The PDK used here is ASAP7 with modified .lib files: the timing, capacitance and power values were changed, while the .lef, .gds and wire RC files are unchanged. All results below are for the modified .lib, and differ from what the original PDK gives.

--- src/rtl/mc_ctrl_pkg.sv ---
// mc_ctrl_pkg
//   Shared constants for the multi-cycle MIPS controller.
//   Contents: opcode values, ALU function codes, mux select codes,
//   the state encoding, the bundled control-output struct and the
//   legal-opcode helper used by both next-state and output decode.
package mc_ctrl_pkg;

  localparam int ALUOP_W = 6;
  localparam int STATE_W = 4;

  localparam logic [5:0] OP_RTYPE = 6'b000000;
  localparam logic [5:0] OP_LW    = 6'b100011;
  localparam logic [5:0] OP_SW    = 6'b101011;
  localparam logic [5:0] OP_BEQ   = 6'b000100;
  localparam logic [5:0] OP_ADDI  = 6'b001000;
  localparam logic [5:0] OP_J     = 6'b000010;

  localparam logic [ALUOP_W-1:0] ALU_ADD = 6'b100000;
  localparam logic [ALUOP_W-1:0] ALU_SUB = 6'b100010;

  localparam logic [1:0] SRCB_B       = 2'b00;
  localparam logic [1:0] SRCB_FOUR    = 2'b01;
  localparam logic [1:0] SRCB_IMM     = 2'b10;
  localparam logic [1:0] SRCB_IMM_SH2 = 2'b11;

  localparam logic [1:0] PCSRC_ALU    = 2'b00;
  localparam logic [1:0] PCSRC_ALUOUT = 2'b01;
  localparam logic [1:0] PCSRC_JUMP   = 2'b10;

  // Codes 13..15 are unused; they recover to FETCH with all outputs low.
  typedef enum logic [STATE_W-1:0] {
    S_IDLE     = 4'd0,
    S_FETCH    = 4'd1,
    S_DECODE   = 4'd2,
    S_MEM_ADDR = 4'd3,
    S_MEM_RD   = 4'd4,
    S_LW_WB    = 4'd5,
    S_MEM_WR   = 4'd6,
    S_EXEC_R   = 4'd7,
    S_R_WB     = 4'd8,
    S_EXEC_I   = 4'd9,
    S_I_WB     = 4'd10,
    S_BRANCH   = 4'd11,
    S_JUMP     = 4'd12
  } state_e;

  typedef struct packed {
    logic               iord;
    logic               mem_read;
    logic               mem_write;
    logic               ir_write;
    logic               pc_write;
    logic               pc_write_cond;
    logic [1:0]         pc_source;
    logic               alu_src_a;
    logic [1:0]         alu_src_b;
    logic [ALUOP_W-1:0] alu_op;
    logic               reg_dst;
    logic               mem_to_reg;
    logic               reg_write;
    logic               illegal_op;
  } ctrl_t;

  function automatic logic is_legal_op(input logic [5:0] op);
    return (op == OP_RTYPE) || (op == OP_LW) || (op == OP_SW) ||
           (op == OP_BEQ) || (op == OP_ADDI) || (op == OP_J);
  endfunction

endpackage

--- src/rtl/mc_output_decode.sv ---
// mc_output_decode
//   Purely combinational map from the registered controller state to the
//   datapath control bundle.
// Ports
//   state_i      current state
//   mem_ready_i  memory handshake (only qualifies IRWrite/PCWrite in FETCH)
//   opcode_i     Instruction[31:26], flags illegal opcodes in DECODE
//   funct_i      Instruction[5:0], passed to ALUOp in EXEC_R
//   ctrl_o       control bundle; all zero for IDLE and unused encodings
module mc_output_decode
  import mc_ctrl_pkg::*;
(
  input  state_e             state_i,
  input  logic               mem_ready_i,
  input  logic [5:0]         opcode_i,
  input  logic [ALUOP_W-1:0] funct_i,
  output ctrl_t              ctrl_o
);

  always_comb begin
    ctrl_o = '0;
    case (state_i)
      S_FETCH: begin
        ctrl_o.mem_read  = 1'b1;
        ctrl_o.alu_src_b = SRCB_FOUR;
        ctrl_o.alu_op    = ALU_ADD;
        // IR and PC only commit in the cycle the memory returns data.
        ctrl_o.ir_write  = mem_ready_i;
        ctrl_o.pc_write  = mem_ready_i;
      end
      S_DECODE: begin
        ctrl_o.alu_src_b  = SRCB_IMM_SH2;
        ctrl_o.alu_op     = ALU_ADD;
        ctrl_o.illegal_op = !is_legal_op(opcode_i);
      end
      S_MEM_ADDR, S_EXEC_I: begin
        ctrl_o.alu_src_a = 1'b1;
        ctrl_o.alu_src_b = SRCB_IMM;
        ctrl_o.alu_op    = ALU_ADD;
      end
      S_MEM_RD: begin
        ctrl_o.mem_read = 1'b1;
        ctrl_o.iord     = 1'b1;
      end
      S_LW_WB: begin
        ctrl_o.reg_write  = 1'b1;
        ctrl_o.mem_to_reg = 1'b1;
      end
      S_MEM_WR: begin
        ctrl_o.mem_write = 1'b1;
        ctrl_o.iord      = 1'b1;
      end
      S_EXEC_R: begin
        ctrl_o.alu_src_a = 1'b1;
        ctrl_o.alu_src_b = SRCB_B;
        ctrl_o.alu_op    = funct_i;
      end
      S_R_WB: begin
        ctrl_o.reg_write = 1'b1;
        ctrl_o.reg_dst   = 1'b1;
      end
      S_I_WB: begin
        ctrl_o.reg_write = 1'b1;
      end
      S_BRANCH: begin
        ctrl_o.alu_src_a     = 1'b1;
        ctrl_o.alu_src_b     = SRCB_B;
        ctrl_o.alu_op        = ALU_SUB;
        ctrl_o.pc_write_cond = 1'b1;
        ctrl_o.pc_source     = PCSRC_ALUOUT;
      end
      S_JUMP: begin
        ctrl_o.pc_write  = 1'b1;
        ctrl_o.pc_source = PCSRC_JUMP;
      end
      default: ;
    endcase
  end

endmodule

--- src/rtl/multicycle_controller.sv ---
// multicycle_controller
//   Control FSM for a multi-cycle MIPS datapath with a single memory port.
//   Holds the state register and next-state logic; outputs are decoded
//   from the registered state by mc_output_decode.
// Ports
//   Clk, Rst            clock (rising edge), async active-low reset
//   Instruction         IR contents (opcode [31:26], funct [5:0])
//   ALUZero             ALU zero flag, consumed by the datapath via PCWriteCond
//   MemReady            memory access complete this cycle
//   IorD..RegWrite      datapath mux selects and write enables
//   IllegalOp           pulse while DECODE holds an unsupported opcode
//   State               current state, debug
//
// state    | meaning
// ---------+----------------------------------------------------
// IDLE     | after reset, no outputs
// FETCH    | read instruction at PC, PC+4; waits on MemReady
// DECODE   | branch target into ALUOut, dispatch on opcode
// MEM_ADDR | effective address for LW/SW
// MEM_RD   | load read; waits on MemReady
// LW_WB    | MDR into rt
// MEM_WR   | store write; waits on MemReady
// EXEC_R   | R-type ALU op from funct
// R_WB     | ALUOut into rd
// EXEC_I   | ADDI: A + sext imm
// I_WB     | ALUOut into rt
// BRANCH   | BEQ compare, PC <- ALUOut on zero
// JUMP     | PC <- jump target
module multicycle_controller
  import mc_ctrl_pkg::*;
(
  input  logic               Clk,
  input  logic               Rst,
  input  logic [31:0]        Instruction,
  input  logic               ALUZero,
  input  logic               MemReady,
  output logic               IorD,
  output logic               MemRead,
  output logic               MemWrite,
  output logic               IRWrite,
  output logic               PCWrite,
  output logic               PCWriteCond,
  output logic [1:0]         PCSource,
  output logic               ALUSrcA,
  output logic [1:0]         ALUSrcB,
  output logic [ALUOP_W-1:0] ALUOp,
  output logic               RegDst,
  output logic               MemtoReg,
  output logic               RegWrite,
  output logic               IllegalOp,
  output logic [STATE_W-1:0] State
);

  state_e     state_q, state_d;
  // LW/SW choice is latched in DECODE so MEM_ADDR does not depend on the IR.
  logic       is_store_q, is_store_d;
  logic [5:0] opcode;
  ctrl_t      ctrl;

  // ALUZero is applied by the datapath (PCWriteCond); the middle IR bits
  // are datapath operands.
  logic unused_inputs;
  assign unused_inputs = ALUZero ^ (^Instruction[25:6]);

  assign opcode = Instruction[31:26];

  always_comb begin
    state_d    = state_q;
    is_store_d = is_store_q;
    case (state_q)
      S_IDLE:     state_d = S_FETCH;
      S_FETCH:    if (MemReady) state_d = S_DECODE;
      S_DECODE: begin
        is_store_d = (opcode == OP_SW);
        case (opcode)
          OP_RTYPE:     state_d = S_EXEC_R;
          OP_LW, OP_SW: state_d = S_MEM_ADDR;
          OP_BEQ:       state_d = S_BRANCH;
          OP_ADDI:      state_d = S_EXEC_I;
          OP_J:         state_d = S_JUMP;
          default:      state_d = S_FETCH;
        endcase
      end
      S_MEM_ADDR: state_d = is_store_q ? S_MEM_WR : S_MEM_RD;
      S_MEM_RD:   if (MemReady) state_d = S_LW_WB;
      S_MEM_WR:   if (MemReady) state_d = S_FETCH;
      S_EXEC_R:   state_d = S_R_WB;
      S_EXEC_I:   state_d = S_I_WB;
      S_LW_WB, S_R_WB, S_I_WB, S_BRANCH, S_JUMP:
                  state_d = S_FETCH;
      default:    state_d = S_FETCH;
    endcase
  end

  always_ff @(posedge Clk or negedge Rst) begin
    if (!Rst) begin
      state_q    <= S_IDLE;
      is_store_q <= 1'b0;
    end else begin
      state_q    <= state_d;
      is_store_q <= is_store_d;
    end
  end

  mc_output_decode u_output_decode (
    .state_i     (state_q),
    .mem_ready_i (MemReady),
    .opcode_i    (opcode),
    .funct_i     (Instruction[5:0]),
    .ctrl_o      (ctrl)
  );

  assign IorD        = ctrl.iord;
  assign MemRead     = ctrl.mem_read;
  assign MemWrite    = ctrl.mem_write;
  assign IRWrite     = ctrl.ir_write;
  assign PCWrite     = ctrl.pc_write;
  assign PCWriteCond = ctrl.pc_write_cond;
  assign PCSource    = ctrl.pc_source;
  assign ALUSrcA     = ctrl.alu_src_a;
  assign ALUSrcB     = ctrl.alu_src_b;
  assign ALUOp       = ctrl.alu_op;
  assign RegDst      = ctrl.reg_dst;
  assign MemtoReg    = ctrl.mem_to_reg;
  assign RegWrite    = ctrl.reg_write;
  assign IllegalOp   = ctrl.illegal_op;
  assign State       = state_q;

endmodule

--- config.mk ---
export PLATFORM = asap7
export DESIGN_NAME = multicycle_controller
export DESIGN_NICKNAME = d
export VERILOG_FILES = /design/src/rtl/mc_ctrl_pkg.sv /design/src/rtl/mc_output_decode.sv /design/src/rtl/multicycle_controller.sv
export SDC_FILE = /design/constraint.sdc
export NUM_CORES = 1
export LEC_CHECK = 0
export BC_NLDM_LIB_FILES = /design/modified/asap7sc7p5t_AO_RVT_FF_nldm_211120.lib /design/modified/asap7sc7p5t_INVBUF_RVT_FF_nldm_220122.lib /design/modified/asap7sc7p5t_OA_RVT_FF_nldm_211120.lib /design/modified/asap7sc7p5t_SIMPLE_RVT_FF_nldm_211120.lib /design/modified/asap7sc7p5t_SEQ_RVT_FF_nldm_220123.lib
export BUFFER_PORTS_ARGS = -buffer_cell BUFx2_ASAP7_75t_R
export CAP_MARGIN = 20
export CELL_PAD_IN_SITES_DETAIL_PLACEMENT = 0
export CELL_PAD_IN_SITES_GLOBAL_PLACEMENT = 2
export CORE_ASPECT_RATIO = 1.25
export CORE_MARGIN = 1
export CORE_UTILIZATION = 21
export CORNER = BC
export CTS_CLUSTER_DIAMETER = 15
export DETAILED_ROUTE_END_ITERATION = 6
export MAX_ROUTING_LAYER = M5
export PLACE_DENSITY = 0.9
export SKIP_LAST_GASP = 1
export SYNTH_ARGS = -nofsm -noshare
export SYNTH_HDL_FRONTEND = slang
export SYNTH_SLANG_ARGS = --single-unit
--- constraint.sdc ---
# times in ps, capacitances in fF
create_clock -name Clk -period 180 [get_ports Clk]
set_input_delay 36 -clock Clk [delete_from_list [all_inputs] [get_ports Clk]]
set_output_delay 36 -clock Clk [all_outputs]
set_load 1 [all_outputs]
--- asap7_excerpts/config.mk ---
# From asap7/config.mk (excerpt)
# A value set with ?= is a default, which the design's own settings replace.
export DONT_USE_CELLS          = *x1p*_ASAP7* *xp*_ASAP7*
export DONT_USE_CELLS          += SDF* ICG*
export IO_PLACER_H             ?= M4
export IO_PLACER_V             ?= M5
export MIN_ROUTING_LAYER       ?= M2
export MIN_CLK_ROUTING_LAYER   ?= M4
export MAX_ROUTING_LAYER       ?= M7
--- asap7_excerpts/tech.lef ---
# From asap7/lef/asap7_tech_1x_201209.lef (excerpt)
LAYER M1
  TYPE ROUTING ;
  DIRECTION VERTICAL ;
  PITCH 0.036 ;
  WIDTH 0.018 ;
END M1
LAYER M2
  TYPE ROUTING ;
  DIRECTION HORIZONTAL ;
  WIDTH 0.018 ;
  PITCH 0.045 0.036 ;
END M2
LAYER M3
  TYPE ROUTING ;
  DIRECTION VERTICAL ;
  PITCH 0.036 ;
  WIDTH 0.018 ;
END M3
LAYER M4
  TYPE ROUTING ;
  DIRECTION HORIZONTAL ;
  PITCH 0.048 ;
  WIDTH 0.024 ;
END M4
LAYER M5
  TYPE ROUTING ;
  DIRECTION VERTICAL ;
  PITCH 0.048 ;
  WIDTH 0.024 ;
END M5
LAYER M6
  TYPE ROUTING ;
  DIRECTION HORIZONTAL ;
  PITCH 0.064 ;
  WIDTH 0.032 ;
END M6
LAYER M7
  TYPE ROUTING ;
  DIRECTION VERTICAL ;
  PITCH 0.064 ;
  WIDTH 0.032 ;
  TYPE ROUTING ;
  DIRECTION VERTICAL ;
END M7
# From asap7/lef/asap7sc7p5t_28_R_1x_220121a.lef (excerpt)
SITE asap7sc7p5t
  CLASS CORE ;
  SIZE 0.054 BY 0.270 ;
END asap7sc7p5t
--- asap7_excerpts/setRC.tcl ---
# From asap7/setRC.tcl (excerpt)
# kohm/um and fF/um, for estimates until the routed wires are extracted.
set_layer_rc -layer M2 -resistance 4.62311E-02 -capacitance 1.84542E-01
set_layer_rc -layer M3 -resistance 3.63251E-02 -capacitance 1.53955E-01
set_layer_rc -layer M4 -resistance 2.03083E-02 -capacitance 1.89434E-01
set_layer_rc -layer M5 -resistance 1.93005E-02 -capacitance 1.71593E-01
set_layer_rc -layer M6 -resistance 1.18619E-02 -capacitance 1.76146E-01
set_layer_rc -layer M7 -resistance 1.25311E-02 -capacitance 1.47030E-01
set_wire_rc -signal -resistance 3.23151E-02 -capacitance 1.73323E-01
set_wire_rc -clock -resistance 5.13971E-02 -capacitance 1.44549E-01
--- asap7_excerpts/modified/cells.lib ---
/* modified .lib: these are not the original PDK's values */
/* Excerpt of the modified library that the flow read. Cells: for some kinds of gate, the type with
   the most instances after synthesis of run 1. Some cells of the worst setup path after layout of
   run 1 are included. Some of that path's arcs have their delay table, with only the index points
   near the path's slews and loads. Where several tables fit an arc's edges, the slowest sets its
   delay; tables that set no delay on this path are left out. Further tables are examples, with
   their first few index points only. Units and nominal conditions, the same in each file, are given
   once. Everything else is left out. */
/* /design/modified/asap7sc7p5t_AO_RVT_FF_nldm_211120.lib (modified) */
library (asap7sc7p5t_AO_RVT_FF_nldm_211120) {
  delay_model : table_lookup;
  capacitive_load_unit (1,ff);
  leakage_power_unit : "1pW";
  time_unit : "1ps";
  voltage_unit : "1V";
  input_threshold_pct_fall : 50;
  input_threshold_pct_rise : 50;
  nom_voltage : 0.77;
  output_threshold_pct_fall : 50;
  output_threshold_pct_rise : 50;
  slew_lower_threshold_pct_fall : 10;
  slew_lower_threshold_pct_rise : 10;
  slew_upper_threshold_pct_fall : 90;
  slew_upper_threshold_pct_rise : 90;
  lu_table_template (delay_template_7x7_x1) {
    variable_1 : input_net_transition;
    variable_2 : total_output_net_capacitance;
  }
  power_lut_template (power_template_7x7_x1) {
    variable_1 : input_transition_time;
    variable_2 : total_output_net_capacitance;
  }
  cell (AO21x1_ASAP7_75t_R) {
    area : 0.08748;
    leakage_power () {
      value : 102.519;
    }
    pin (Y) {
      direction : output;
      function : "(A1 * A2) + (B)";
      internal_power () {
        related_pin : "B";
        when : "(!A1 * !A2)";
        rise_power (power_template_7x7_x1) {
          index_1 ("5, 10");
          index_2 ("0.72, 1.44");
          values ( \
            "0.0984048, 0.103034", \
            "0.0936798, 0.0974892" \
          );
        }
      }
    }
    pin (A1) {
      direction : input;
      capacitance : 0.508407;
    }
    pin (A2) {
      direction : input;
      capacitance : 0.520022;
    }
    pin (B) {
      direction : input;
      capacitance : 0.52026;
    }
  }
  cell (AO21x2_ASAP7_75t_R) {
    area : 0.10206;
    pin (Y) {
      direction : output;
      function : "(A1 * A2) + (B)";
      timing () {
        related_pin : "B";
        timing_sense : positive_unate;
        timing_type : combinational;
        when : "(!A1 * A2)";
        cell_fall (delay_template_7x7_x1) {
          index_1 ("5, 10");
          index_2 ("1.44, 2.88");
          values ( \
            "16.906, 19.2157", \
            "17.9541, 20.2718" \
          );
        }
      }
    }
    pin (A1) {
      direction : input;
      capacitance : 0.508101;
    }
    pin (A2) {
      direction : input;
      capacitance : 0.521158;
    }
    pin (B) {
      direction : input;
      capacitance : 0.521365;
    }
  }
}
/* /design/modified/asap7sc7p5t_INVBUF_RVT_FF_nldm_220122.lib (modified) */
library (asap7sc7p5t_INVBUF_RVT_FF_nldm_211120) {
  lu_table_template (delay_template_7x7_x1) {
    variable_1 : input_net_transition;
    variable_2 : total_output_net_capacitance;
  }
  cell (BUFx2_ASAP7_75t_R) {
    area : 0.0729;
    leakage_power () {
      value : 103.505;
    }
    pin (Y) {
      direction : output;
      function : "A";
      timing () {
        related_pin : "A";
        timing_sense : positive_unate;
        timing_type : combinational;
        cell_fall (delay_template_7x7_x1) {
          index_1 ("5, 10, 20");
          index_2 ("1.44, 2.88");
          values ( \
            "10.0463, 11.7041", \
            "11.2747, 12.9338", \
            "13.6189, 15.2845" \
          );
        }
      }
    }
    pin (A) {
      direction : input;
      capacitance : 0.68091;
    }
  }
  cell (INVx1_ASAP7_75t_R) {
    area : 0.04374;
    leakage_power () {
      value : 31.3116;
    }
    pin (Y) {
      direction : output;
      function : "!A";
      timing () {
        related_pin : "A";
        timing_sense : negative_unate;
        timing_type : combinational;
        cell_rise (delay_template_7x7_x1) {
          index_1 ("5, 10");
          index_2 ("0.72, 1.44, 2.88");
          values ( \
            "4.99362, 6.89237, 10.6104", \
            "6.41468, 8.50924, 12.2106" \
          );
        }
      }
    }
    pin (A) {
      direction : input;
      capacitance : 0.69739;
    }
  }
}
/* /design/modified/asap7sc7p5t_OA_RVT_FF_nldm_211120.lib (modified) */
library (asap7sc7p5t_OA_RVT_FF_nldm_211120) {
  lu_table_template (delay_template_7x7_x1) {
    variable_1 : input_net_transition;
    variable_2 : total_output_net_capacitance;
  }
  cell (OA21x2_ASAP7_75t_R) {
    area : 0.10206;
    leakage_power () {
      value : 137.336;
    }
    pin (Y) {
      direction : output;
      function : "(A1 * B) + (A2 * B)";
      timing () {
        related_pin : "A1";
        timing_sense : positive_unate;
        timing_type : combinational;
        cell_rise (delay_template_7x7_x1) {
          index_1 ("5, 10");
          index_2 ("1.44, 2.88, 5.76");
          values ( \
            "12.9397, 15.0333, 18.6195", \
            "14.1488, 16.2429, 19.8263" \
          );
        }
      }
    }
    pin (A1) {
      direction : input;
      capacitance : 0.60599;
    }
    pin (A2) {
      direction : input;
      capacitance : 0.63552;
    }
    pin (B) {
      direction : input;
      capacitance : 0.623595;
    }
  }
}
/* /design/modified/asap7sc7p5t_SIMPLE_RVT_FF_nldm_211120.lib (modified) */
library (asap7sc7p5t_SIMPLE_RVT_FF_nldm_250407) {
  lu_table_template (delay_template_7x7) {
    variable_1 : input_net_transition;
    variable_2 : total_output_net_capacitance;
  }
  power_lut_template (power_template_7x7) {
    variable_1 : input_transition_time;
    variable_2 : total_output_net_capacitance;
  }
  cell (AND2x2_ASAP7_75t_R) {
    area : 0.08748;
    cell_leakage_power : 98.7007;
    leakage_power () {
      value : 98.7007;
    }
    pin (Y) {
      direction : output;
      function : "(A * B)";
      internal_power () {
        related_pin : "B";
        rise_power (power_template_7x7) {
          index_1 ("5, 10, 20");
          index_2 ("1.44, 2.88");
          values ( \
            "0.294512, 0.304347", \
            "0.290058, 0.298655", \
            "0.284454, 0.289771" \
          );
        }
      }
    }
    pin (A) {
      direction : input;
      capacitance : 0.458077;
    }
    pin (B) {
      direction : input;
      capacitance : 0.467379;
    }
  }
  cell (AND2x4_ASAP7_75t_R) {
    area : 0.1458;
    pin (Y) {
      direction : output;
      function : "(A * B)";
      timing () {
        related_pin : "A";
        timing_sense : positive_unate;
        timing_type : combinational;
        cell_fall (delay_template_7x7) {
          index_1 ("20, 40, 80, 160");
          index_2 ("2.88, 5.76, 11.52");
          values ( \
            "15.6117, 17.4178, 20.5144", \
            "19.7519, 21.6408, 24.8017", \
            "25.6371, 27.6692, 30.9491", \
            "34.1398, 36.3741, 39.9055" \
          );
        }
      }
    }
    pin (A) {
      direction : input;
      capacitance : 0.913915;
    }
    pin (B) {
      direction : input;
      capacitance : 0.880713;
    }
  }
  cell (AND3x4_ASAP7_75t_R) {
    area : 0.20412;
    pin (Y) {
      direction : output;
      function : "(A * B * C)";
      timing () {
        related_pin : "C";
        timing_sense : positive_unate;
        timing_type : combinational;
        cell_fall (delay_template_7x7) {
          index_1 ("5, 10");
          index_2 ("2.88, 5.76");
          values ( \
            "16.2728, 18.3309", \
            "17.6294, 19.6828" \
          );
        }
      }
    }
    pin (A) {
      direction : input;
      capacitance : 0.879061;
    }
    pin (B) {
      direction : input;
      capacitance : 0.842975;
    }
    pin (C) {
      direction : input;
      capacitance : 0.871714;
    }
  }
  cell (NAND2x1_ASAP7_75t_R) {
    area : 0.08748;
    cell_leakage_power : 87.6274;
    leakage_power () {
      value : 87.6274;
    }
    pin (Y) {
      direction : output;
      function : "(!A) + (!B)";
      timing () {
        related_pin : "A";
        timing_sense : negative_unate;
        timing_type : combinational;
        cell_rise (delay_template_7x7) {
          index_1 ("5, 10, 20");
          index_2 ("0.72, 1.44, 2.88");
          values ( \
            "5.04071, 6.34218, 8.87204", \
            "6.10609, 7.41533, 9.96242", \
            "7.9913, 9.54908, 12.1966" \
          );
        }
      }
    }
    pin (A) {
      direction : input;
      capacitance : 0.981872;
    }
    pin (B) {
      direction : input;
      capacitance : 0.9833;
    }
  }
  cell (NOR2x1_ASAP7_75t_R) {
    area : 0.08748;
    cell_leakage_power : 44.4967;
    leakage_power () {
      value : 44.4967;
    }
    pin (Y) {
      direction : output;
      function : "(!A * !B)";
      timing () {
        related_pin : "A";
        timing_sense : negative_unate;
        timing_type : combinational;
        cell_rise (delay_template_7x7) {
          index_1 ("5, 10");
          index_2 ("0.72, 1.44");
          values ( \
            "4.1873, 5.35312", \
            "4.93943, 6.14246" \
          );
        }
      }
    }
    pin (A) {
      direction : input;
      capacitance : 0.893341;
    }
    pin (B) {
      direction : input;
      capacitance : 0.905436;
    }
  }
  cell (OR5x1_ASAP7_75t_R) {
    area : 0.11664;
    cell_leakage_power : 56.2667;
    leakage_power () {
      value : 56.2667;
    }
    pin (Y) {
      direction : output;
      function : "(A) + (B) + (C) + (D) + (E)";
      timing () {
        related_pin : "A";
        timing_sense : positive_unate;
        timing_type : combinational;
        cell_rise (delay_template_7x7) {
          index_1 ("5, 10, 20");
          index_2 ("0.72, 1.44, 2.88");
          values ( \
            "7.5102, 8.85201, 11.287", \
            "8.46186, 9.80349, 12.2443", \
            "10.0361, 11.3921, 13.8427" \
          );
        }
      }
    }
    pin (A) {
      direction : input;
      capacitance : 0.590034;
    }
    pin (B) {
      direction : input;
      capacitance : 0.543377;
    }
    pin (C) {
      direction : input;
      capacitance : 0.541293;
    }
    pin (D) {
      direction : input;
      capacitance : 0.541715;
    }
    pin (E) {
      direction : input;
      capacitance : 0.584115;
    }
  }
  cell (TIEHIx1_ASAP7_75t_R) {
    area : 0.04374;
    cell_leakage_power : 1.40105;
    leakage_power () {
      value : 1.40105;
    }
    pin (H) {
      direction : output;
      function : "1";
    }
  }
  cell (XNOR2x2_ASAP7_75t_R) {
    area : 0.16038;
    cell_leakage_power : 240.809;
    leakage_power () {
      value : 240.809;
    }
    pin (Y) {
      direction : output;
      function : "(A * B) + (!A * !B)";
      timing () {
        related_pin : "A";
        timing_sense : non_unate;
        timing_type : combinational;
        cell_rise (delay_template_7x7) {
          index_1 ("5, 10");
          index_2 ("1.44, 2.88, 5.76");
          values ( \
            "12.2338, 13.5716, 15.9734", \
            "12.9155, 14.2565, 16.6558" \
          );
        }
      }
    }
    pin (A) {
      direction : input;
      capacitance : 0.887437;
    }
    pin (B) {
      direction : input;
      capacitance : 0.831759;
    }
  }
}
/* /design/modified/asap7sc7p5t_SEQ_RVT_FF_nldm_220123.lib (modified) */
library (asap7sc7p5t_SEQ_RVT_FF_nldm_220123) {
  lu_table_template (delay_template_7x7) {
    variable_1 : input_net_transition;
    variable_2 : total_output_net_capacitance;
  }
  power_lut_template (passive_power_template_7x1) {
    variable_1 : input_transition_time;
  }
  cell (DFFASRHQNx1_ASAP7_75t_R) {
    area : 0.37908;
    leakage_power () {
      value : 179.231;
    }
    pin (QN) {
      direction : output;
      function : "IQN";
      timing () {
        related_pin : "CLK";
        timing_sense : non_unate;
        timing_type : rising_edge;
        cell_fall (delay_template_7x7) {
          index_1 ("5, 10");
          index_2 ("5.76, 11.52");
          values ( \
            "51.3148, 65.4524", \
            "52.7117, 66.8487" \
          );
        }
      }
    }
    pin (CLK) {
      direction : input;
      capacitance : 0.417616;
      internal_power () {
        when : "(!D * !RESETN * !SETN * !QN)";
        rise_power (passive_power_template_7x1) {
          index_1 ("5, 10, 20");
          values ( \
            "0.16725, 0.16483, 0.162486" \
          );
        }
      }
    }
    pin (D) {
      direction : input;
      capacitance : 0.517446;
    }
    pin (RESETN) {
      direction : input;
      capacitance : 0.666414;
    }
    pin (SETN) {
      direction : input;
      capacitance : 0.966502;
    }
    ff (IQN,IQNN) {
      clear : "!SETN";
      clocked_on : "CLK";
      next_state : "!D";
      preset : "!RESETN";
    }
  }
}
(results with the modified .lib)
## The excerpt's cells in the synthesized netlist of run 1

Cells by type:

| cell | number | area of all instances (sq um) |
|---|---|---|
| AND2x2 | 12 | 1.050 |
| AO21x1 | 8 | 0.700 |
| OA21x2 | 6 | 0.612 |
| INVx1 | 6 | 0.262 |
| DFFASRHQNx1 | 5 | 1.895 |
| NOR2x1 | 3 | 0.262 |
| BUFx2 | 3 | 0.219 |
| OR5x1 | 2 | 0.233 |
| AO21x2 | 2 | 0.204 |
| AND3x4 | 1 | 0.204 |
| XNOR2x2 | 1 | 0.160 |
| AND2x4 | 1 | 0.146 |
| NAND2x1 | 1 | 0.087 |
| TIEHIx1 | 1 | 0.044 |
| other types (17) | 30 | 3.251 |
| all cells | 82 | 9.331 |

## Cell delays on the worst setup path of the routed design of run 1

Extracted parasitics: loads include the wires, and delays are computed at the effective capacitance, not at the whole load.

- Path kind: reg-to-output
- Clock arrival at the launching flip-flop: 19.3 ps

Arc by arc:

| cell | arc | edge in and out | input wire delay (ps) | input slew (ps) | load (fF) | arc delay (ps) | output arrival (ps) |
|---|---|---|---|---|---|---|---|
| DFFASRHQNx1 | CLK -> QN | rise -> fall | 0.0 | 6.4 | 7.20 | 54.9 | 74.2 |
| AND2x4 | A -> Y | fall -> fall | 0.6 | 44.9 | 5.44 | 22.0 | 96.8 |
| AND3x4 | C -> Y | fall -> fall | 0.3 | 9.6 | 2.15 | 16.9 | 114.0 |
| AO21x2 | B -> Y | fall -> fall | 0.2 | 6.4 | 0.70 | 16.0 | 130.2 |
| BUFx2 | A -> Y | fall -> fall | 0.0 | 5.8 | 1.17 | 9.9 | 140.1 |

- Arrival: 140.2 ps
- Required time: 144.0 ps
- Setup slack: 3.8 ps

(results with the modified .lib)
==> results of run 1 <==
worst min-delay path by stage:
stage	from	to	slack, ps	cells past startpoint
floorplan	Rst	State[0]	21	0
global placement	Rst	is_store_q	30	1
detailed placement	Rst	is_store_q	30	1
CTS	Rst	State[0]	10	1
global route	Rst	is_store_q	9	1
finish	Rst	State[0]	10	1
cells in the mapped netlist:
master / n / area share
AND2x2: 12 / 0.11
AND2x4: 1 / 0.016
AND3x1: 9 / 0.084
AND3x4: 1 / 0.022
AND4x1: 1 / 0.011
AND4x2: 2 / 0.025
AND5x1: 1 / 0.012
AO21x1: 8 / 0.075
AO21x2: 2 / 0.022
AO221x1: 1 / 0.016
AOI211x1: 1 / 0.019
AOI21x1: 1 / 0.012
BUFx2: 3 / 0.023
BUFx6f: 1 / 0.016
DFFASRHQNx1: 5 / 0.20
INVx1: 6 / 0.028
INVx2: 3 / 0.019
INVx6: 1 / 0.012
NAND2x1: 1 / 0.0094
NOR2x1: 3 / 0.028
NOR3x1: 1 / 0.017
OA211x2: 3 / 0.038
OA21x2: 6 / 0.066
OAI21x1: 1 / 0.012
OR2x2: 1 / 0.0094
OR2x6: 1 / 0.019
OR3x1: 1 / 0.0094
OR5x1: 2 / 0.025
TIEHIx1: 1 / 0.0047
XNOR2x2: 1 / 0.017
XOR2x2: 1 / 0.017
cell families (layout without fill, tap and decap cells):
group	after synthesis	count (layout)	synth area share
and+or+nand+nor	37	37	0.4000
AOI/OAI and AO/OA	23	23	0.2594
buffers and inverters	14	58	0.09844
DFF	5	5	0.2031
xor gates and xnor gates	2	2	0.03437
other	1	5	0.004688
state kept, by name, indices dropped and copies added (netlist names):
register / cells
State: 4
is_store_q: 1
power groups by stage:
stage | clock (mW) | combinational [mW] | sequential, mW
floorplan | 0 | 0.211 | 0.0536
global placement | 0 | 0.320 | 0.0527
detailed placement | 0 | 0.322 | 0.0530
CTS | 0.0409 | 0.323 | 0.0529
global route | 0.0431 | 0.351 | 0.0453
finish | 0.0407 | 0.332 | 0.0442
metal layers:
layer | vias to the layer above | share of wire | track usage
M7 | - | 0 | -
M6 | 0 | 0 | -
M5 | 0 | 0.037 | 0.02042
M4 | 14 | 0.089 | 0.01038
M3 | 58 | 0.49 | 0.08242
M2 | 462 | 0.38 | 0.07880
M1 | 377 | - | -
critical path: stages (launching register included):
cell         delay [ps]
DFFASRHQNx1          55
AND2x4               22
AND3x4               17
AO21x2               16
BUFx2                10
layout by cell type, fill, tap and decap left out:
master,count
AOI21x1,1
AO21x1,8
AND2x2,12
BUFx3,5
AND3x4,1
OR5x1,2
NAND2x1,1
BUFx2,43
INVx1,6
AOI211x1,1
INVx2,3
NOR3x1,1
AND2x4,1
DFFASRHQNx1,5
AND4x2,2
INVx6,1
NOR2x1,3
AO21x2,2
AND5x1,1
OA21x2,6
TIEHIx1,5
OAI21x1,1
XOR2x2,1
AO221x1,1
AND3x1,9
OR3x1,1
OR2x2,1
AND4x1,1
OR2x6,1
XNOR2x2,1
OA211x2,3
layout make-up:
class	count	share of cell area
Inverter	10	0.03878
Sequential cell	5	0.1327
Tie cell	5	0.01531
Multi-Input combinational cell	62	0.4531
Timing Repair Buffer	44	0.2296
Clock buffer	4	0.02041
Tap cell	54	0.1102
timing repair:
item,4_1_cts,5_1_grt
endpoints found under the setup margin,0,2
endpoints found under the hold margin,0,0
hold buffers,0,0
resized for setup,0,0
setup buffers,0,1
==> summary.md, run 1 <==
| Metric | Value |
|---|---|
| Area taken by flip-flops and latches | `about 1.9 sq um` |
| Crit end category | `output port` |
| Antenna Nets Post-Route | `0` |
| Core Util, Final | `0.3330` |
| Internal Power | `0.2139 mW` |
| Net Sw Frac | `0.4864` |
| Minimum clock period | `between 150 and 200 ps` |
| Skew final | `0.8970 ps` |
| NetSw | `~0.20 mW` |
| Placer Congestion | `around 0.55` |
| H-Tree Level Count | `1` |
| Clock Power Share | `0.098` |
| Hold_ws | `between 9 and 10 ps` |
| Fin. max-slew vios | `0` |
| Synthesis-to-layout area growth | `53.13%` |
| Clk sink count | `5` |
| Via count | `approximately 910` |
| HPWL Detailed | `roughly 210 um` |
| Place WS | `22.15 ps` |
| Via-per-instance ratio | `between 4 and 5` |
| Total instance count after detailed placement | `about 180` |
| Sequential power share | `0.106` |
| First-pass iteration count of the detailed router | `2` |
| Die Wd | `7.962 um` |
| Syn. warnings | `1` |
| Fin Setup TNS | `0 ps` |
| I/O pin count | `61` |
| Antenna Cells | `0` |
| Die area | `between 70 and 80 sq um` |
| I/O Buffers | `39` |
| Share of layout cells above drive strength 1 | `0.6385` |
| Cell count of the worst reg-to-reg path | `4` |
| M3 wirelength from detailed routing | `~120 um` |
| DR WL/cell | `1.337 um` |
| Core area | `approximately 43 sq um` |
| Placed Area | `between 10 and 15 sq um` |
| Arrival @ worst endpoint | `140 ps` |
| Startpoint class of the critical path | `flop` |
| CTS Root Cell | `BUFx2` |
| VDD IR max | `9.495 mV` |
| Clock Path Buffers | `2` |
| Setup WS post-layout | `3.784 ps` |
| Crit path kind | `flop to output port` |
| Worst-Margin Slew | `~49 ps` |
| Initial Utilization | `0.2175` |
| CTS clk-pin slew, worst paths | `around 6.5 ps` |
| DRC Markers | `0` |
| Post-synth cell types | `31` |
| Static leakage | `9.708 nW` |
| Final hold violation count | `0` |
| Cells after Synth | `82` |
| CTS Buf Count | `3` |
| Total power | `around 0.42 mW` |
| Post-Syn Area | `~9.3 sq um` |
| Yosys reg bits | `5` |
| Syn_area_per_cell | `roughly 0.11 sq um` |
| Required @ worst endpoint | `144 ps` |
| RSZ-0062 raised after global routing | `false` |
| Routed length on M2 | `between 90 and 100 um` |
| Status | `finished clean` |
| Final Setup Violations | `0` |
| Grt ovf | `0` |
| DR iter-0 viols | `22` |
| PwrDens | `about 30000 nW/um^2` |
| M4 wire length | `between 20 and 25 um` |
| Hold crit path type | `primary input to async pin` |
| Max FO, Critical Path | `9` |
| Vias in the first global route | `slightly above 900` |
| First-pass GRT wire length | `between 300 and 400 um` |
| Reg-to-Reg Start | `State[2]` |
| Post-layout instance area | `14.29 sq um` |
| Total Routing Usage GR | `0.05151` |
| CTS tree | `done` |
| MaxCap Viol Count | `0` |
| Finished Layout Cells | `approximately 180` |
| Max Fclk | `between 5 and 6 GHz` |
| Final period util | `0.9790` |
| Start point of the critical path | `State[2]` |
| Nets | `167` |
| Number of core rows | `27` |
| FF-to-FF setup slack | `roughly 46 ps` |
| Setup crit end | `ALUOp[1]` |
| Final wirelength | `between 200 and 250 um` |
| Multi-input logic area | `roughly 6.5 sq um` |
| Slew headroom | `0.8471` |
| Fill count | `233` |
| R2R Path End | `State[1]` |
| Sequential share of the synthesized area | `0.2031` |
| Clock latency on the worst-skew pair | `between 15 and 20 ps` |
| Largest net degree at the start of global routing | `14` |
| Comb pwr share | `0.796` |
| Die Y | `~9.5 um` |
(Power assumes the default switching activity.)
==> run 2: changes to the inputs <==
--- a/config.mk
+++ b/config.mk
@@ -5,6 +5,7 @@
 export SDC_FILE = /design/constraint.sdc
 export NUM_CORES = 1
 export LEC_CHECK = 0
+export ABC_CLOCK_PERIOD_IN_PS = 180
 export BC_NLDM_LIB_FILES = /design/modified/asap7sc7p5t_AO_RVT_FF_nldm_211120.lib /design/modified/asap7sc7p5t_INVBUF_RVT_FF_nldm_220122.lib /design/modified/asap7sc7p5t_OA_RVT_FF_nldm_211120.lib /design/modified/asap7sc7p5t_SIMPLE_RVT_FF_nldm_211120.lib /design/modified/asap7sc7p5t_SEQ_RVT_FF_nldm_220123.lib
 export BUFFER_PORTS_ARGS = -buffer_cell BUFx2_ASAP7_75t_R
 export CAP_MARGIN = 20
@@ -17,7 +18,8 @@
 export CTS_CLUSTER_DIAMETER = 15
 export DETAILED_ROUTE_END_ITERATION = 6
 export MAX_ROUTING_LAYER = M5
-export PLACE_DENSITY = 0.9
+export PLACE_DENSITY_LB_ADDON = 0.1
+export REMOVE_ABC_BUFFERS = 1
 export SKIP_LAST_GASP = 1
 export SYNTH_ARGS = -nofsm -noshare
 export SYNTH_HDL_FRONTEND = slang
(results with the modified .lib)
==> summary.md, run 2 (synthesis gave the netlist of run 1 again) <==
| Metric | Value |
|---|---|
| H-Tree Level Count | `1 (unchanged)` |
| Initial Utilization | `0.2175 (unchanged)` |
| DRC Markers | `0 (unchanged)` |
| Arrival @ worst endpoint | `136 ps (was 140 ps)` |
| Skew final | `0.7205 ps (was 0.8970 ps)` |
| Post-CTS Resized | `0 (unchanged)` |
| DR WL/cell | `1.375 um (was 1.337 um)` |
| Via count | `919 (was 911)` |
| Grt ovf | `0 (unchanged)` |
| I/O pin count | `61 (unchanged)` |
| Largest register FFs | `4 (unchanged)` |
| Fill count | `230 (was 233)` |
| Startpoint class of the critical path | `flop (unchanged)` |
| Antenna Cells | `0 (unchanged)` |
| Setup WS post-layout | `8.295 ps (was 3.784 ps)` |
| Minimum clock period | `171.7 ps (was 176.2 ps)` |
| Final hold violation count | `0 (unchanged)` |
| Slew headroom | `0.9079 (was 0.8471)` |
| Fin Setup TNS | `0 ps (unchanged)` |
| Hold crit path type | `primary input to async pin (unchanged)` |
| VDD IR max | `9.834 mV (was 9.495 mV)` |
| PwrDens | `29170 nW/um^2 (was 29150 nW/um^2)` |
| Clk sink count | `5 (unchanged)` |
| Reg-to-Reg Start | `State[2] (unchanged)` |
| DR iter-0 viols | `5 (was 22)` |
| MaxCap Viol Count | `0 (unchanged)` |
| Static leakage | `9.708 nW (unchanged)` |
| Total Routing Usage GR | `0.05432 (was 0.05151)` |
| Max Fclk | `5.824 GHz (was 5.675 GHz)` |
| Place WS | `20.65 ps (was 22.15 ps)` |
| Final Setup Violations | `0 (unchanged)` |
| Fin. max-slew vios | `0 (unchanged)` |
| R2R Path End | `State[1] (unchanged)` |
| Worst-Margin Slew | `29.47 ps (was 48.92 ps)` |
| Cts hold-fix bufs | `0 (unchanged)` |
| I/O Buffers | `39 (unchanged)` |
| Max FO, Critical Path | `11 (was 9)` |
| Clock Path Buffers | `2 (unchanged)` |
| Nets | `167 (unchanged)` |
| Post-CTS Repair Setup Buffers | `1 (was 0)` |
| First-pass iteration count of the detailed router | `2 (unchanged)` |
| Via-per-instance ratio | `4.995 (was 4.951)` |
| CTS clk-pin slew, worst paths | `6 ps (about the same)` |
| RSZ-0062 raised after global routing | `false (unchanged)` |
| Finished Layout Cells | `184 (unchanged)` |
| HPWL Detailed | `216.8 um (was 212.8 um)` |
| CTS Root Cell | `BUFx2 (unchanged)` |
| Share of layout cells above drive strength 1 | `0.6385 (unchanged)` |
| Antenna Nets Post-Route | `0 (unchanged)` |
| Total instance count after detailed placement | `179 (unchanged)` |
| Required @ worst endpoint | `144 ps (about the same)` |
| Crit end category | `output port (unchanged)` |
| Commonest non-fill, non-tap cell in the layout | `BUFx2 (unchanged)` |
| Final wirelength | `253 um (was 246 um)` |
| CTS Buf Count | `3 (unchanged)` |
| First-pass GRT wire length | `401 um (was 377 um)` |
| Area taken by flip-flops and latches | `1.895 sq um (unchanged)` |
| Core area | `42.91 sq um (unchanged)` |
| Die Y | `9.453 um (unchanged)` |
| Cell count of the worst reg-to-reg path | `5 (was 4)` |
| Crit path kind | `flop to output port (unchanged)` |
| Die Wd | `7.962 um (unchanged)` |
| Die area | `75.26 sq um (unchanged)` |
| CTS tree | `done (unchanged)` |
| Most frequent cells in the layout | `BUFx2 (43), AND2x2 (12), AND3x1 (9) (unchanged)` |
| FF-to-FF setup slack | `55 ps (was 46 ps)` |
| Placer Congestion | `0.5235 (was 0.5470)` |
| Status | `finished clean (unchanged)` |
| Vias in the first global route | `963 (was 911)` |
| Synthesis-to-layout area growth | `53.13% (unchanged)` |
| Multi-input logic area | `6.474 sq um (unchanged)` |
| Clock latency on the worst-skew pair | `19 ps (about the same)` |
| Largest net degree at the start of global routing | `14 (unchanged)` |
| Final period util | `0.9539 (was 0.9790)` |
| Number of core rows | `27 (unchanged)` |
run 2: cell counts in the layout (fill, tap and decap cells not counted):
Identical to the previous run, type by type.
run 2: how the worst max path moves through the flow:
stage / startpoint / endpoint / slack, ps / cells past startpoint
floorplan: State[0] / PCWrite / 27 / 4
global placement: State[0] / PCWrite / 20 / 5
detailed placement: State[0] / PCWrite / 21 / 5
CTS: State[3] / ALUSrcA / 8 / 5
global route: State[3] / ALUSrcB[1] / 4 / 5
finish: State[3] / ALUSrcA / 8 / 5
run 2: stage by stage:
| step | total power, mW | hold slack, ps | utilization | cell area, sq um |
|---|---|---|---|---|
| 3_5_place_dp | 0.3771 | 30.30 | 0.3242 | 13.91 |
| 5_1_grt | 0.4395 | 9.510 | 0.3330 | 14.29 |
| 2_1_floorplan | 0.2509 | 20.62 | - | 9.142 |
| 6_report | 0.4168 | 9.378 | 0.3330 | 14.29 |
| 3_3_place_gp | 0.3787 | 30.15 | 0.3242 | 13.91 |
| 4_1_cts | 0.4242 | 9.376 | 0.3330 | 14.29 |
run 2: where the power goes:
group	internal (mW)	leakage [nW]	total, mW	switching, mW
Sequential	0.0288	0.514	0.0384	0.00957
Combinational	0.160	8.99	0.337	0.177
Clock	0.0245	0.207	0.0409	0.0164
run 2: critical path: stages, from the launching register on:
cell and delay, ps:
DFFASRHQNx1 45, BUFx3 18, AND2x2 17, AO21x1 15, AND2x2 11, BUFx2 9
run 2: layout make-up:
class                   count  area share
well taps                  54      0.1102
repair buffers             44      0.2296
tie cells                   5     0.01531
inverters                  10     0.03878
clock buffers               4     0.02041
flip-flops and latches      5      0.1327
multi-input cells          62      0.4531
run 2: layer usage:
layer	GRT usage	vias to the layer above	wire, um
M7	-	-	0
M6	-	0	0
M5	0.01929	0	17
M4	0.007497	24	12
M3	0.09167	47	127
M2	0.08234	471	95
M1	-	377	-
==> run 3: changes to the inputs <==
--- a/config.mk
+++ b/config.mk
@@ -5,6 +5,7 @@
 export SDC_FILE = /design/constraint.sdc
 export NUM_CORES = 1
 export LEC_CHECK = 0
+export ABC_AREA = 1
 export ABC_CLOCK_PERIOD_IN_PS = 180
 export BC_NLDM_LIB_FILES = /design/modified/asap7sc7p5t_AO_RVT_FF_nldm_211120.lib /design/modified/asap7sc7p5t_INVBUF_RVT_FF_nldm_220122.lib /design/modified/asap7sc7p5t_OA_RVT_FF_nldm_211120.lib /design/modified/asap7sc7p5t_SIMPLE_RVT_FF_nldm_211120.lib /design/modified/asap7sc7p5t_SEQ_RVT_FF_nldm_220123.lib
 export BUFFER_PORTS_ARGS = -buffer_cell BUFx2_ASAP7_75t_R
@@ -13,7 +14,7 @@
 export CELL_PAD_IN_SITES_GLOBAL_PLACEMENT = 2
 export CORE_ASPECT_RATIO = 1.25
 export CORE_MARGIN = 1
-export CORE_UTILIZATION = 21
+export CORE_UTILIZATION = 22
 export CORNER = BC
 export CTS_CLUSTER_DIAMETER = 15
 export DETAILED_ROUTE_END_ITERATION = 6
(results with the modified .lib)
==> summary.md, run 3 <==
| Metric | Value |
|---|---|
| H-Tree Level Count | `1 (unchanged)` |
| Post-synthesis compound-gate area fraction | `0.09695 (was 0.2594)` |
| Post-Syn Area | `10.98 sq um (was 9.331 sq um)` |
| Final Setup Violations | `0 (unchanged)` |
| Final hold violation count | `0 (unchanged)` |
| Cells after Synth | `100 (was 82)` |
| Post-synth top area cell | `NOR2x1 (was DFFASRHQNx1)` |
| Syn_area_per_cell | `0.1098 sq um (was 0.1138 sq um)` |
| Fin. max-slew vios | `0 (unchanged)` |
| Dominant cell by count in the synthesized netlist | `NOR2x1 (was AND2x2)` |
| Net Sw Frac | `0.5927 (was 0.4870)` |
| M4 wire length | `18 um (was 12 um)` |
| Arrival @ worst endpoint | `138 ps (was 136 ps)` |
| DR iter-0 viols | `1 (was 5)` |
| Crit path kind | `flop to output port (unchanged)` |
| Clk sink count | `5 (unchanged)` |
| Antenna Cells | `0 (unchanged)` |
| Fin Setup TNS | `0 ps (unchanged)` |
| CTS clk-pin slew, worst paths | `7 ps (was 6 ps)` |
| Antenna Nets Post-Route | `0 (unchanged)` |
| Number of core rows | `28 (was 27)` |
| Placed Area | `15.64 sq um (was 13.91 sq um)` |
| M3 wirelength from detailed routing | `124 um (was 127 um)` |
| First-pass iteration count of the detailed router | `2 (unchanged)` |
| Static leakage | `10.43 nW (was 9.708 nW)` |
| Largest family of logic cells by synthesized area | `simple AND/OR/NAND/NOR gates (unchanged)` |
| Commonest non-fill, non-tap cell in the layout | `BUFx2 (unchanged)` |
| VDD IR max | `4.997 mV (was 9.834 mV)` |
| Initial Utilization | `0.2318 (was 0.2175)` |
| Syn. warnings | `1 (unchanged)` |
| Crit end category | `output port (unchanged)` |
| Startpoint class of the critical path | `flop (unchanged)` |
| Via-per-instance ratio | `4.485 (was 4.995)` |
| Comb pwr share | `0.827 (was 0.810)` |
| Most frequent cells in the layout | `BUFx2 (43), NOR2x1 (22), NAND2x1 (14) (was BUFx2 (43), AND2x2 (12), AND3x1 (9))` |
| First-pass GRT wire length | `420 um (was 401 um)` |
| RSZ-0062 raised after global routing | `false (unchanged)` |
| CTS Buf Count | `3 (unchanged)` |
| Worst-Margin Slew | `47.75 ps (was 29.47 ps)` |
| Max FO, Critical Path | `5 (was 11)` |
| Hold crit path type | `primary input to async pin (unchanged)` |
| Yosys reg bits | `5 (unchanged)` |
| Die area | `82.33 sq um (was 75.26 sq um)` |
| Largest register FFs | `4 (unchanged)` |
| DRC Markers | `0 (unchanged)` |
| MaxCap Viol Count | `0 (unchanged)` |
| Required @ worst endpoint | `144 ps (about the same)` |
| PwrDens | `33320 nW/um^2 (was 29170 nW/um^2)` |
| I/O Buffers | `39 (unchanged)` |
| Nets | `185 (was 167)` |
| Die Wd | `8.318 um (was 7.962 um)` |
| Area share of fa/ha/maj cells after synthesis | `0 (unchanged)` |
| Sequential power share | `0.095 (was 0.092)` |
| Status | `finished clean (unchanged)` |
| Clock latency on the worst-skew pair | `20 ps (was 19 ps)` |
| Synth top cells by count | `NOR2x1 (22), NAND2x1 (14), INVx1 (11), NOR2x2 (8) (was AND2x2 (12), AND3x1 (9), AO21x1 (8), INVx1 (6), OA21x2 (6))` |
| Simple-Gate Fraction of Synth Area | `0.6228 (was 0.4000)` |
| Share of layout cells above drive strength 1 | `0.5068 (was 0.6385)` |
| Minimum clock period | `173.7 ps (was 171.7 ps)` |
| Skew final | `0.8878 ps (was 0.7205 ps)` |
| I/O pin count | `61 (unchanged)` |
| Post-synth cell types | `24 (was 31)` |
| Total power | `0.5358 mW (was 0.4168 mW)` |
| HPWL Detailed | `234.7 um (was 216.8 um)` |
| Async set-or-reset flop fraction in the synthesized netlist | `1.000 (unchanged)` |
| Core area | `47.36 sq um (was 42.91 sq um)` |
| Largest net degree at the start of global routing | `9 (was 14)` |
| Internal Power | `0.2182 mW (was 0.2138 mW)` |
| DR WL/cell | `1.265 um (was 1.375 um)` |
| Post-CTS Resized | `0 (unchanged)` |
| Yosys top cell area share | `0.1753 (was 0.2031)` |
| Via count | `915 (was 919)` |
| Final wirelength | `258 um (was 253 um)` |
| Xor/xnor share of the synthesized area | `0.01461 (was 0.03437)` |
| Routed length on M2 | `93 um (was 95 um)` |
| NetSw | `0.3176 mW (was 0.2030 mW)` |
| Synthesis-to-layout area growth | `46.48% (was 53.13%)` |
| Placer Congestion | `0.5126 (was 0.5235)` |
| Sequential share of the synthesized area | `0.1726 (was 0.2031)` |
| Final period util | `0.9650 (was 0.9539)` |
| Total Routing Usage GR | `0.05371 (was 0.05432)` |
| CTS tree | `done (unchanged)` |
| Grt ovf | `0 (unchanged)` |
| Synth area leaders | `NOR2x1 (18%), DFFASRHQNx1 (17%), NAND2x1 (11%) (was DFFASRHQNx1 (20%), AND2x2 (11%), AND3x1 (8.4%))` |
| Slew headroom | `0.8508 (was 0.9079)` |
| Main synth FF type | `DFFASRHQNx1 (unchanged)` |
| Max Fclk | `5.757 GHz (was 5.824 GHz)` |
| CTS Root Cell | `BUFx2 (unchanged)` |
| Vias in the first global route | `984 (was 963)` |
| Clock Path Buffers | `2 (unchanged)` |
| Post-layout instance area | `16.08 sq um (was 14.29 sq um)` |
| Die Y | `9.898 um (was 9.453 um)` |
| Clock Power Share | `0.077 (was 0.098)` |
run 3: what timing repair did:
| item | CTS | global route |
|---|---|---|
| hold buffers | 0 | 0 |
| endpoints found under the setup margin | 1 | 0 |
| setup buffers | 1 | 0 |
run 3: through the flow:
step / instances / util / hold WS, ps / setup WS [ps]
floorplan: 103 / - / 20.62 / 33.27
global placement: 199 / 0.3304 / 31.56 / 20.04
detailed placement: 199 / 0.3304 / 31.82 / 20.28
CTS: 204 / 0.3396 / 9.354 / 4.471
global route: 204 / 0.3396 / 8.796 / 0.4347
finish: 204 / 0.3396 / 9.261 / 6.306
run 3: worst max-delay path, stage by stage (launching register included):
cell	delay [ps]
DFFASRHQNx1	54
INVx3	11
NAND2x2	9
NOR2x2	7
OR2x2	10
OR4x1	15
BUFx2	10
run 3: path summary, 6_finish.rpt:
kind                                   end        from  depth (start not counted)  slack [ps]
worst max register to register    State[0]    State[3]                          7          52
worst max-delay path              ALUOp[5]    State[3]                          6           6
min in group Clk                  State[1]    MemReady                          3          29
max in group asynchronous         State[0]         Rst                          1         160
worst min register to register  is_store_q  is_store_q                          2          46
worst min-delay path            is_store_q         Rst                          1           9
run 3: cells by family after synthesis:
kind of cell | Yosys count
other | 1
AO/OA/AOI/OAI | 10
XOR/XNOR | 1
buffers and inverters | 17
AND/OR/NAND/NOR | 66
flip-flops | 5
run 3: power groups by stage:
stage	clock network [mW]	logic [mW]	registers, mW
6_report	0.0415	0.443	0.0510
2_1_floorplan	0	0.299	0.0683
3_5_place_dp	0	0.432	0.0613
3_3_place_gp	0	0.432	0.0613
5_1_grt	0.0446	0.474	0.0519
4_1_cts	0.0424	0.454	0.0513
run 3: area by class of cell:
class,count,area (sq um)
Inverter,16,0.9040
Timing Repair Buffer,41,3.076
Tie cell,5,0.2187
Multi-Input combinational cell,77,8.063
Fill cell,271,31.27
Tap cell,56,1.633
Clock buffer,4,0.2916
Sequential cell,5,1.895
run 3: metal layers:
metal | global-route usage | vias up | share of wire
M1 | - | 393 | -
M7 | - | - | 0
M6 | - | 0 | 0
M3 | 0.08314 | 50 | 0.48
M2 | 0.07450 | 451 | 0.36
M5 | 0.03226 | 0 | 0.081
M4 | 0.01226 | 21 | 0.070
